<file path="config.mk">
export PLATFORM = ihp-sg13g2
export DESIGN_NAME = ijtag_multi_local_reset_tdr
export DESIGN_NICKNAME = d
export VERILOG_FILES = /design/src/rtl/ijtag_multi_local_reset_tdr.sv
export SDC_FILE = /design/constraint.sdc
export NUM_CORES = 1
export LEC_CHECK = 0
export BUFFER_PORTS_ARGS = -buffer_cell sg13g2_buf_4
export CAP_MARGIN = 20
export CORE_MARGIN = 25
export CORE_UTILIZATION = 60
export CTS_CLUSTER_SIZE = 4
export DETAILED_ROUTE_END_ITERATION = 10
export PLACE_DENSITY = 0.87
export SYNTH_ARGS = -nofsm -noshare
export SYNTH_HDL_FRONTEND = slang
export SYNTH_SLANG_ARGS = --single-unit
</file>
<file path="constraint.sdc">
create_clock -name ijtag_tck -period 1 [get_ports ijtag_tck]
set_clock_uncertainty 0.1 [all_clocks]
set_input_delay 0.2 -clock ijtag_tck [delete_from_list [all_inputs] [get_ports ijtag_tck]]
set_output_delay 0.2 -clock ijtag_tck [all_outputs]
set_load 0.01 [all_outputs]
</file>
<file path="src/rtl/ijtag_multi_local_reset_tdr.sv">
// ---------------------------------------------------------------------------
// ijtag_multi_local_reset_tdr
//   Per-block local-reset TDR on the IJTAG network. A single scan segment
//   drives NUM_CH independent active-low local resets. Each channel either
//   passes ijtag_reset through, holds a programmed level, or emits a
//   self-clearing low pulse of (pw+1) tck periods.
//
//   Scan image (LSB first out of ijtag_so):
//     [N-1:0]  ovr    1 = channel overrides ijtag_reset
//     [2N-1:N] val    level driven when ovr=1, mode=0
//     [3N-1:2N] mode  1 = pulse mode (self-clearing)
//     [L-1:3N] pw     pulse width minus one, shared by all channels
//
// Ports
//   ijtag_tck       clock; shift/capture on rise, update/counters/so on fall
//   ijtag_reset     async active-low reset, also the pass-through source
//   ijtag_sel       segment select
//   ijtag_si        scan in (enters at MSB)
//   ijtag_ce/se/ue  capture / shift / update enables
//   ijtag_so        scan out, retimed to falling edge
//   ijtag_to_reset  [NUM_CH] active-low local resets to child logic
// ---------------------------------------------------------------------------

// One reset channel: update-register bits for ovr/val/mode, the pulse
// down-counter and the IDLE/PULSE FSM. Everything here runs on the
// falling edge so it lines up with the TDR update stage.
module ijtag_lrst_ch #(
    parameter int PW_W = 4
) (
    input  logic            tck,
    input  logic            rst_n,
    input  logic            upd,
    input  logic            upd_ovr,
    input  logic            upd_val,
    input  logic            upd_mode,
    input  logic [PW_W-1:0] upd_pw,
    output logic            ovr,
    output logic            val,
    output logic            mode,
    output logic            to_reset
);
    typedef enum logic {IDLE, PULSE} state_t;

    // PULSE is held exactly when ovr & mode are both set.
    state_t          state_q, state_d;
    logic            ovr_d, val_d, mode_d;
    logic [PW_W-1:0] cnt_q, cnt_d;

    always_ff @(negedge tck or negedge rst_n) begin
        if (!rst_n) begin
            state_q <= IDLE;
            ovr     <= 1'b0;
            val     <= 1'b1;
            mode    <= 1'b0;
            cnt_q   <= '0;
        end else begin
            state_q <= state_d;
            ovr     <= ovr_d;
            val     <= val_d;
            mode    <= mode_d;
            cnt_q   <= cnt_d;
        end
    end

    always_comb begin
        state_d = state_q;
        ovr_d   = ovr;
        val_d   = val;
        mode_d  = mode;
        cnt_d   = cnt_q;
        if (upd) begin
            // An update always wins, including over a coincident self-clear;
            // rewriting a pulse while one is running restarts its count.
            ovr_d  = upd_ovr;
            val_d  = upd_val;
            mode_d = upd_mode;
            if (upd_ovr && upd_mode) begin
                state_d = PULSE;
                cnt_d   = upd_pw;
            end else begin
                state_d = IDLE;
                cnt_d   = '0;
            end
        end else if (state_q == PULSE) begin
            if (cnt_q != '0) begin
                cnt_d = cnt_q - PW_W'(1);
            end else begin
                // Self-clear: only ovr drops, mode stays as programmed.
                ovr_d   = 1'b0;
                state_d = IDLE;
            end
        end
    end

    // Only ijtag_reset has a combinational path to the output, and only
    // while the channel is not overriding.
    assign to_reset = !ovr ? rst_n : (mode ? 1'b0 : val);

endmodule

module ijtag_multi_local_reset_tdr #(
    parameter int NUM_CH   = 4,
    parameter int PW_W     = 4,
    parameter int PW_RESET = 3
) (
    input  logic              ijtag_tck,
    input  logic              ijtag_reset,
    input  logic              ijtag_sel,
    input  logic              ijtag_si,
    input  logic              ijtag_ce,
    input  logic              ijtag_se,
    input  logic              ijtag_ue,
    output logic              ijtag_so,
    output logic [NUM_CH-1:0] ijtag_to_reset
);
    localparam int L = 3*NUM_CH + PW_W;

    typedef struct packed {
        logic [PW_W-1:0]   pw;
        logic [NUM_CH-1:0] mode;
        logic [NUM_CH-1:0] val;
        logic [NUM_CH-1:0] ovr;
    } tdr_t;

    localparam logic [L-1:0] RST_IMG =
        {PW_W'(PW_RESET), {NUM_CH{1'b0}}, {NUM_CH{1'b1}}, {NUM_CH{1'b0}}};

    tdr_t              sr;
    tdr_t              img;
    logic [PW_W-1:0]   pw_q;
    logic [NUM_CH-1:0] ovr_q, val_q, mode_q;
    logic              upd;

    assign upd = ijtag_ue & ijtag_sel;

    // Capture returns live ovr, so a finished pulse reads back as 0.
    assign img.pw   = pw_q;
    assign img.mode = mode_q;
    assign img.val  = val_q;
    assign img.ovr  = ovr_q;

    // Shift register: capture has priority over shift.
    always_ff @(posedge ijtag_tck or negedge ijtag_reset) begin
        if (!ijtag_reset) begin
            sr <= RST_IMG;
        end else if (ijtag_sel && ijtag_ce) begin
            sr <= img;
        end else if (ijtag_sel && ijtag_se) begin
            sr <= {ijtag_si, sr[L-1:1]};
        end
    end

    always_ff @(negedge ijtag_tck or negedge ijtag_reset) begin
        if (!ijtag_reset) begin
            ijtag_so <= 1'b0;
        end else begin
            ijtag_so <= sr[0];
        end
    end

    // Shared pulse-width field of the update register.
    always_ff @(negedge ijtag_tck or negedge ijtag_reset) begin
        if (!ijtag_reset) begin
            pw_q <= PW_W'(PW_RESET);
        end else if (upd) begin
            pw_q <= sr.pw;
        end
    end

    for (genvar i = 0; i < NUM_CH; i++) begin : g_ch
        ijtag_lrst_ch #(.PW_W(PW_W)) u_ch (
            .tck      (ijtag_tck),
            .rst_n    (ijtag_reset),
            .upd      (upd),
            .upd_ovr  (sr.ovr[i]),
            .upd_val  (sr.val[i]),
            .upd_mode (sr.mode[i]),
            .upd_pw   (sr.pw),
            .ovr      (ovr_q[i]),
            .val      (val_q[i]),
            .mode     (mode_q[i]),
            .to_reset (ijtag_to_reset[i])
        );
    end

endmodule

</file>
==> impl_metrics.toml, run 1 <==
[routing]
vias = 3402
drcViolationCount = 0
detail_route.first_pass.iterations = 5
final_antenna_net_count = 0
drt_iter0_markers = 671
postRouteWirelength_um = 17320
metal4RoutedLength_um = 3472
via_per_inst = 7.697
metal2Wirelength_um = 7448
routed-wl-metal3_um = 6246
post_drt_wl_per_cell_um = 39.19

[grt]
overflow = 0
grt_first_pass_wirelength_um = 20850
groute.usage.overall = 0.09607
grt_pass1_vias = 2912
initial_antenna_violation_count = 0
grt_start_max_net_pins = 9

[logic_synthesis]
mapped_cell_area_um2 = 4779
ys_warn_count = 1
netlist_instances = 279
mean_instance_size_in_the_synthesized_netlist_um2 = 17.13
postSynthRegisterBits = 53
synth_top_flop_cell = "dfrbpq_1"
synth_most_common_cell = "dfrbpq_1"
synth_cell_types = 24
synth_top_cells_by_area = "dfrbpq_1 54%, o21ai_1 9.9%, mux2_1 6.1%, a22oi_1 4.5%, nand2_1 3.8%"
yosys.area.top_type = "dfrbpq_1"
synth.net_count = 286
synth_top_cells_by_count = "53 x dfrbpq_1, 52 x o21ai_1, 25 x nand2_1"
synth_top_area_share = 0.5434
synth_sequential_area_ratio = 0.5434

[power_and_ir_drop]
internal-power_mw = 5.100
swShare = 0.2994
comb_power_share = 0.263
maximum_vdd_ir_drop_v = 0.01216
seq_power_share = 0.534
power.static_leakage_nw = 131.9
pwr-share-clk = 0.203
cellPowerDensity_nw_per_um2 = 1019
sw_power_mw = 2.180

[setup_path]
cp.buffers_inverters = 1
cpPeakStageDelay_ns = 0.21
critical_path_class = "reg2out"
timing.critical_path.fanout_max = 2
worst_path_max_delay_cell = "dfrbpq_2"
worst_setup_path_start_kind = "register"
required_time_of_the_critical_path_ns = 0.70
timing.critical_path.to_type = "output port"
cp_cell_instances = "nor2_2 > mux2_1 > buf_8"
cp.arrival_ns = 1.25
critPathTopFamily = "flip-flops"

[clock_network]
buffer_depth_of_the_longest_clock_path = 2
cts.clk_slew.worst_paths_ns = 0.06
h-tree-depth = 3
cts_buffers = 9
clock-root-buffer = "buf_4"
clkSinkCount = 53
clkLatencyLatePin_ns = 0.27
cts_tree = "done"

[timing]
setup_tns_ns = -17.17
slew_headroom = 0.9066
finalHoldWorstSlack_ns = 0.1056
final-hold-violation-count = 0
setup_viol_count_final = 58
report.final.slew_viol_count = 0
fanout_violations = 0
layout_setup_ws_ns = -0.5479
worst_pin_slew_ns = 0.2343
rsz0062_at_grt = "true"

[placed_design]
gp_congestion = 0.4627
numPlacedInstances = 359
post-place-ws_ns = -0.5656
detailed_place_hpwl_um = 7503
port_buffers = 11

[floorplan]
chipWidth_um = 139.3
floorplan.initialDensity = 0.6190
core-area_um2 = 7720
tapcell.inserted = 0
num_rows = 23
chipHeight_um = 139.3
die-area_um2 = 19390
num_io_pins = 12

[outcome]
violations = "negative setup slack"
status = "complete, but fails checks"

[final_layout]
combined_area_of_the_multi_input_logic_cells_um2 = 2018
drive_gt1_frac = 0.3235
area_growth_pct = 49.47
area.sequential_um2 = 2645
final_net_count = 444
finalNonFillerCells = 442
fillerInstances = 139
antennaDiodeCount = 0

[hold_path]
hold_path.class = "in2reg"

[job]
reported_max_cap_violation_count = 0
[per-stage QoR]
step	power [mW]	cell area [um^2]	util
after detailed placement	5.018	5712	0.7398
after floorplan	4.480	4926	-
final	7.280	7143	0.9253
after global routing	7.490	7143	0.9253
after global placement	4.935	5712	0.7398
after CTS	6.357	6675	0.8646
[state kept, by name (all words and copies together) (netlist names)]
signal / count
g_ch.u_ch.mode: 4
ijtag_so: 1
pw_q: 4
sr: 16
g_ch.u_ch.val: 4
g_ch.u_ch.cnt_q: 16
g_ch.u_ch.state_q: 4
g_ch.u_ch.ovr: 4
[cell families after synthesis]
| group | synth area share |
|---|---|
| compound gates | 0.1700 |
| simple gates | 0.1712 |
| buf+inv | 0.05468 |
| flops | 0.5434 |
| mux | 0.06075 |
[placed cells by master, fill, tap and decap left out, types with 11 or more instances in the layout]
master / netlist / routed
buf_2: 5 / 20
o21ai_1: 52 / 52
or2_1: 11 / 11
dfrbpq_1: 53 / 26
buf_4: 3 / 15
nand2_1: 25 / 16
nor2_1: 20 / 12
buf_8: 2 / 41
dfrbpq_2: 0 / 27
inv_1: 15 / 51
mux2_1: 16 / 16
buf_1: 6 / 55
a22oi_1: 20 / 20
[layer usage]
layer | share of wire | track usage
Metal5 | 0.0088 | 0
Metal4 | 0.20 | 0.02324
Metal3 | 0.36 | 0.1223
Metal2 | 0.43 | 0.2577
[area by class of cell]
type,count,area share
Multi-Input combinational cell,195,0.2824
Sequential cell,53,0.3703
Timing Repair Buffer,127,0.2819
Inverter,14,0.01245
Clock buffer,13,0.02235
Clock inverter,40,0.03048
[power by group through the flow]
stage	sequential [mW]	combinational (mW)	clock (mW)
final	3.89	1.91	1.48
after global routing	3.91	2.00	1.59
after CTS	3.78	1.38	1.20
after detailed placement	3.74	1.11	0.162
after global placement	3.72	1.06	0.162
after floorplan	3.72	0.602	0.162
[worst reg2reg max path: stages (launching register included)]
cell and delay [ns]:
dfrbpq_2 0.22, nand4_1 0.14, buf_2 0.15, nor2_2 0.08, a21oi_1 0.08, nor4_2 0.15
[final timing paths]
check / cells after the start / to / slack, ns / start
max in group asynchronous: 3 / g_ch[3].u_ch.cnt_q[1] / 0.02 / ijtag_reset
min reg2reg: 2 / g_ch[1].u_ch.cnt_q[3] / 0.26 / g_ch[1].u_ch.cnt_q[3]
min in group asynchronous: 3 / sr[11] / 0.28 / ijtag_reset
min: 3 / sr[15] / 0.11 / ijtag_si
max: 3 / ijtag_to_reset[2] / -0.55 / g_ch[2].u_ch.val
max reg2reg: 5 / g_ch[2].u_ch.cnt_q[1] / -0.52 / sr[2]
[repair_timing]
item | CTS | global route
setup endpoints to repair | 58 | 58
hold buffers | 0 | 0
resized for setup | 76 | 68
setup buffers | 20 | 26
pin swaps | 24 | 34
(Power assumes the default switching activity.)
==> inputs of run 2 (changes only) <==
==> constraint.sdc (replaced) <==
create_clock -name ijtag_tck -period 1 [get_ports ijtag_tck]
set_clock_uncertainty 0.1 [all_clocks]
set_input_delay 0.2 -clock ijtag_tck [delete_from_list [all_inputs] [get_ports ijtag_tck]]
set_output_delay 0.2 -clock ijtag_tck [all_outputs]
set_load 0.1 [all_outputs]
==> impl_metrics.toml, run 2 (synthesis gave the netlist of run 1 again) <==
[power_and_ir_drop]
maximum_vdd_ir_drop_v = 0.01154
swShare = 0.2918
sw_power_mw = 2.074
internal-power_mw = 5.032
cellPowerDensity_nw_per_um2 = 1005
seq_power_share = 0.539
fin_total_pwr_mw = 7.105
power.static_leakage_nw = 130.4
pwr-share-clk = 0.191
comb_power_share = 0.270

[final_layout]
fillerInstances = 154
layout.cells.most_common = "buf_1"
layout_top_registers = "g_ch.u_ch.cnt_q: 16 flops, sr: 16 flops"
combined_area_of_the_multi_input_logic_cells_um2 = 2032
finalNonFillerCells = 449
area.sequential_um2 = 2638
antennaDiodeCount = 0
mostFrequentLayoutCells = "64 x buf_1, 52 x o21ai_1, 51 x inv_1"
final_instance_area_um2 = 7067
drive_gt1_frac = 0.3096
final_net_count = 451
area_growth_pct = 47.87

[routing]
drcViolationCount = 0
detail_route.first_pass.iterations = 5
post_drt_wl_per_cell_um = 33.23
top_layer = "Metal5"
final_antenna_net_count = 0
vias = 3175
drt_iter0_markers = 424
routed-wl-metal3_um = 5384
postRouteWirelength_um = 14920
via_per_inst = 7.071
metal4RoutedLength_um = 2356
metal2Wirelength_um = 7163

[timing]
slew_headroom = 0.8966
final-hold-violation-count = 0
fanout_violations = 0
rsz0062_at_grt = "true"
worst_pin_slew_ns = 0.2592
report.final.slew_viol_count = 0
setup_viol_count_final = 58
layout_setup_ws_ns = -0.5752

[setup_path]
cpPeakStageDelay_ns = 0.21
cp.arrival_ns = 1.28
cp_cell_instances = "mux2_1 > buf_8"
worst_setup_path_start_kind = "register"
critPathTopFamily = "flip-flops"
timing.critical_path.to_type = "output port"
worst_path_max_delay_cell = "dfrbpq_2"
critical_path_class = "reg2out"
required_time_of_the_critical_path_ns = 0.70
cp.buffers_inverters = 1
timing.critical_path.fanout_max = 2

[floorplan]
floorplan.initialDensity = 0.6190
num_io_pins = 12
tapcell.inserted = 0
chipWidth_um = 139.3
num_rows = 23
chipHeight_um = 139.3
core-area_um2 = 7720
die-area_um2 = 19390

[clock_network]
clkLatencyLatePin_ns = 0.27
postCtsHoldBufs = 0
cts.clk_slew.worst_paths_ns = 0.06
clock-root-buffer = "buf_4"
cts_tree = "done"
cts_buffers = 9
buffer_depth_of_the_longest_clock_path = 2
clkSinkCount = 53
h-tree-depth = 3

[placed_design]
numPlacedInstances = 362
detailed_place_hpwl_um = 7374
gp_congestion = 0.4756
port_buffers = 11
placement.cell_area_um2 = 5703

[hold_path]
hold_path.class = "in2reg"

[grt]
grt_start_max_net_pins = 9
overflow = 0
grt_first_pass_wirelength_um = 20080
groute.usage.overall = 0.09176
grt_pass1_vias = 2812
initial_antenna_violation_count = 0

[outcome]
status = "complete, but fails checks"
violations = "negative setup slack"

[job]
reported_max_cap_violation_count = 0
-- run 2: path summary, 6_finish.rpt --
kind,startpoint,end,slack (ns),depth (start not counted)
setup / recovery,g_ch[1].u_ch.ovr,ijtag_to_reset[1],-0.58,2
hold / removal,ijtag_si,sr[15],0.08,3
setup reg to reg,sr[2],g_ch[2].u_ch.cnt_q[0],-0.54,6
hold reg to reg,g_ch[1].u_ch.cnt_q[3],g_ch[1].u_ch.cnt_q[3],0.24,2
max in group asynchronous,ijtag_reset,pw_q[2],0.02,3
min in group asynchronous,ijtag_reset,sr[13],0.22,3
-- run 2: layer usage --
| metal | track usage | up-vias |
|---|---|---|
| Metal4 | 0.01455 | 8 |
| Metal1 | - | 1360 |
| Metal3 | 0.1117 | 331 |
| Metal5 | 0 | - |
| Metal2 | 0.2606 | 1476 |
-- run 2: per-stage QoR --
step	setup slack, ns	setup TNS [ns]	util	hold WS [ns]
after detailed placement	-0.5619	-26.31	0.7387	0.2163
after CTS	-0.5246	-13.49	0.8562	0.06690
final	-0.5752	-16.50	0.9154	0.07727
after global routing	-0.6125	-17.82	0.9154	0.05688
after global placement	-0.5078	-24.91	0.7387	0.2064
after floorplan	-0.3809	-12.71	-	0.1636
-- run 2: cell type report --
class                           instances  share of cell area
Clock inverter                         40             0.03081
Multi-Input combinational cell        195              0.2875
Sequential cell                        53              0.3733
Inverter                               14             0.01258
Clock buffer                           13             0.02259
Timing Repair Buffer                  134              0.2732
-- run 2: timing repair --
item,4_1_cts,5_1_grt
resized for setup,63,60
pin swaps,22,23
setup buffers,21,23
endpoints found under the setup margin,58,58
-- run 2: power groups by stage --
stage / Clock, mW / Combinational [mW] / Sequential [mW]
floorplan: 0.162 / 0.757 / 3.74
global placement: 0.162 / 1.18 / 3.72
detailed placement: 0.162 / 1.24 / 3.74
CTS: 1.22 / 1.50 / 3.76
global route: 1.46 / 2.03 / 3.86
finish: 1.36 / 1.92 / 3.83
-- run 2: worst reg2reg max path: stages, from the launching register on --
cell,delay [ns]
dfrbpq_2,0.21
nand4_1,0.10
buf_2,0.13
buf_1,0.08
buf_2,0.07
buf_1,0.08
o21ai_1,0.13
==> inputs of run 3 (changes only) <==
==> constraint.sdc (replaced) <==
create_clock -name ijtag_tck -period 1.5 [get_ports ijtag_tck]
set_clock_uncertainty 0.1 [all_clocks]
set_input_delay 0.3 -clock ijtag_tck [delete_from_list [all_inputs] [get_ports ijtag_tck]]
set_output_delay 0.3 -clock ijtag_tck [all_outputs]
set_load 0.1 [all_outputs]
==> impl_metrics.toml, run 3 (synthesis gave the netlist of run 1 again) <==
[setup_path]
worst_path_max_delay_cell = "dfrbpq_1"
required_time_of_the_critical_path_ns = 1.10
number_of_cells_on_the_worst_reg_to_reg_path = 5
timing.critical_path.to_type = "output port"
worst_setup_path_start_kind = "register"
cp.arrival_ns = 1.49
cpPeakStageDelay_ns = 0.19
setup.reg_to_reg.worst_slack_ns = -0.22
r2r_end = "g_ch[2].u_ch.cnt_q[1]"
critical_path_class = "reg2out"
worstSetupStartpoint = "g_ch[1].u_ch.ovr"
cp_cell_instances = "mux2_1 > buf_8"
crit-reg2reg-launch = "sr[2]"
timing.critical_path.fanout_max = 2

[power_and_ir_drop]
cellPowerDensity_nw_per_um2 = 672.0
sw_power_mw = 1.152
comb_power_share = 0.213
power.static_leakage_nw = 147.8
seq_power_share = 0.591
internal-power_mw = 3.103
swShare = 0.2708
maximum_vdd_ir_drop_v = 0.008045
pwr-share-clk = 0.196
fin_total_pwr_mw = 4.255

[final_layout]
mostFrequentLayoutCells = "54 x inv_1, 52 x o21ai_1, 41 x buf_1"
fillerInstances = 267
drive_gt1_frac = 0.2394
combined_area_of_the_multi_input_logic_cells_um2 = 2009
antennaDiodeCount = 0
area_growth_pct = 32.50
final_net_count = 403
layout.cells.most_common = "inv_1"
area.sequential_um2 = 2622
layout_top_registers = "g_ch.u_ch.cnt_q: 16 flops, sr: 16 flops"

[routing]
detail_route.first_pass.iterations = 4
via_per_inst = 6.471
final_antenna_net_count = 0
drt_iter0_markers = 359
postRouteWirelength_um = 10300
post_drt_wl_per_cell_um = 25.68
vias = 2595
drcViolationCount = 0

[grt]
grt_first_pass_wirelength_um = 16100
overflow = 0
initial_antenna_violation_count = 0
grt_pass1_vias = 2431
grt_start_max_net_pins = 9
groute.usage.overall = 0.07329

[hold_path]
timing.hold.worst_path_depth = 3
hold_path.class = "in2reg"
min_to = "sr[6]"
hp-start = "ijtag_ce"

[floorplan]
core-area_um2 = 7720
chipWidth_um = 139.3
floorplan.initialDensity = 0.6190
tapcell.inserted = 0
num_io_pins = 12
chipHeight_um = 139.3
die-area_um2 = 19390
num_rows = 23

[timing]
rsz0062_at_grt = "true"
finalHoldWorstSlack_ns = 0.2191
report.final.slew_viol_count = 0
setup_tns_ns = -3.712
final-hold-violation-count = 0
layout_setup_ws_ns = -0.3863
slew_headroom = 0.9191
fanout_violations = 0
setup_viol_count_final = 37
worst_pin_slew_ns = 0.2029

[placed_design]
port_buffers = 11
gp_congestion = 0.4703
detailed_place_hpwl_um = 6855

[clock_network]
h-tree-depth = 3
cts.clk_slew.worst_paths_ns = 0.05
cts_tree = "done"
clkLatencyLatePin_ns = 0.25
buffer_depth_of_the_longest_clock_path = 2
cts_buffers = 9
postCtsHoldBufs = 0
clock-root-buffer = "buf_4"
clkSinkCount = 53

[outcome]
violations = "negative setup slack"
status = "complete, but fails checks"

[job]
reported_max_cap_violation_count = 0
-- run 3: worst max-delay path: cells and delay by family, from the launching register on --
kind | cells | cell delay (ns)
flops | 1 | 0.19
mux | 1 | 0.18
buf+inv | 1 | 0.12
-- run 3: power by group through the flow --
| stage | sequential [mW] | combinational [mW] | clock, mW |
|---|---|---|---|
| final | 2.52 | 0.905 | 0.834 |
| after global routing | 2.54 | 0.978 | 0.952 |
| after CTS | 2.50 | 0.870 | 0.821 |
| after detailed placement | 2.50 | 0.772 | 0.108 |
| after global placement | 2.49 | 0.739 | 0.108 |
| after floorplan | 2.50 | 0.506 | 0.108 |
-- run 3: how the worst max path moves through the flow --
stage / endpoint / slack [ns] / cells past startpoint
floorplan: g_ch[2].u_ch.cnt_q[1] / -0.23 / 4
global placement: g_ch[2].u_ch.cnt_q[1] / -0.33 / 5
detailed placement: g_ch[2].u_ch.cnt_q[1] / -0.38 / 5
CTS: ijtag_to_reset[1] / -0.40 / 3
global route: ijtag_to_reset[1] / -0.45 / 3
finish: ijtag_to_reset[1] / -0.39 / 2
-- run 3: per-stage QoR --
| stage | cells | setup WS, ns | util | instance area (um^2) |
|---|---|---|---|---|
| global route | 401 | -0.4458 | 0.8202 | 6332 |
| global placement | 339 | -0.3316 | 0.7088 | 5472 |
| floorplan | 279 | -0.2309 | - | 4973 |
| finish | 401 | -0.3863 | 0.8202 | 6332 |
| detailed placement | 339 | -0.3770 | 0.7088 | 5472 |
| CTS | 400 | -0.3957 | 0.8106 | 6258 |
-- run 3: repair_timing --
action,CTS,global route
pin swaps,17,11
setup buffers,10,7
endpoints found under the setup margin,39,40
gates resized for setup,44,20
-- run 3: per-layer routing --
layer | GRT usage | wire length (um)
Metal5 | 0 | 0
Metal2 | 0.2122 | 5504
Metal4 | 0.002582 | 975
Metal3 | 0.09301 | 3816
-- run 3: final cells by class --
class / count / area share
Clock buffer: 13 / 0.02521
Clock inverter: 40 / 0.03438
Inverter: 14 / 0.01203
Multi-Input combinational cell: 195 / 0.3172
Sequential cell: 53 / 0.4140
Timing Repair Buffer: 86 / 0.1971
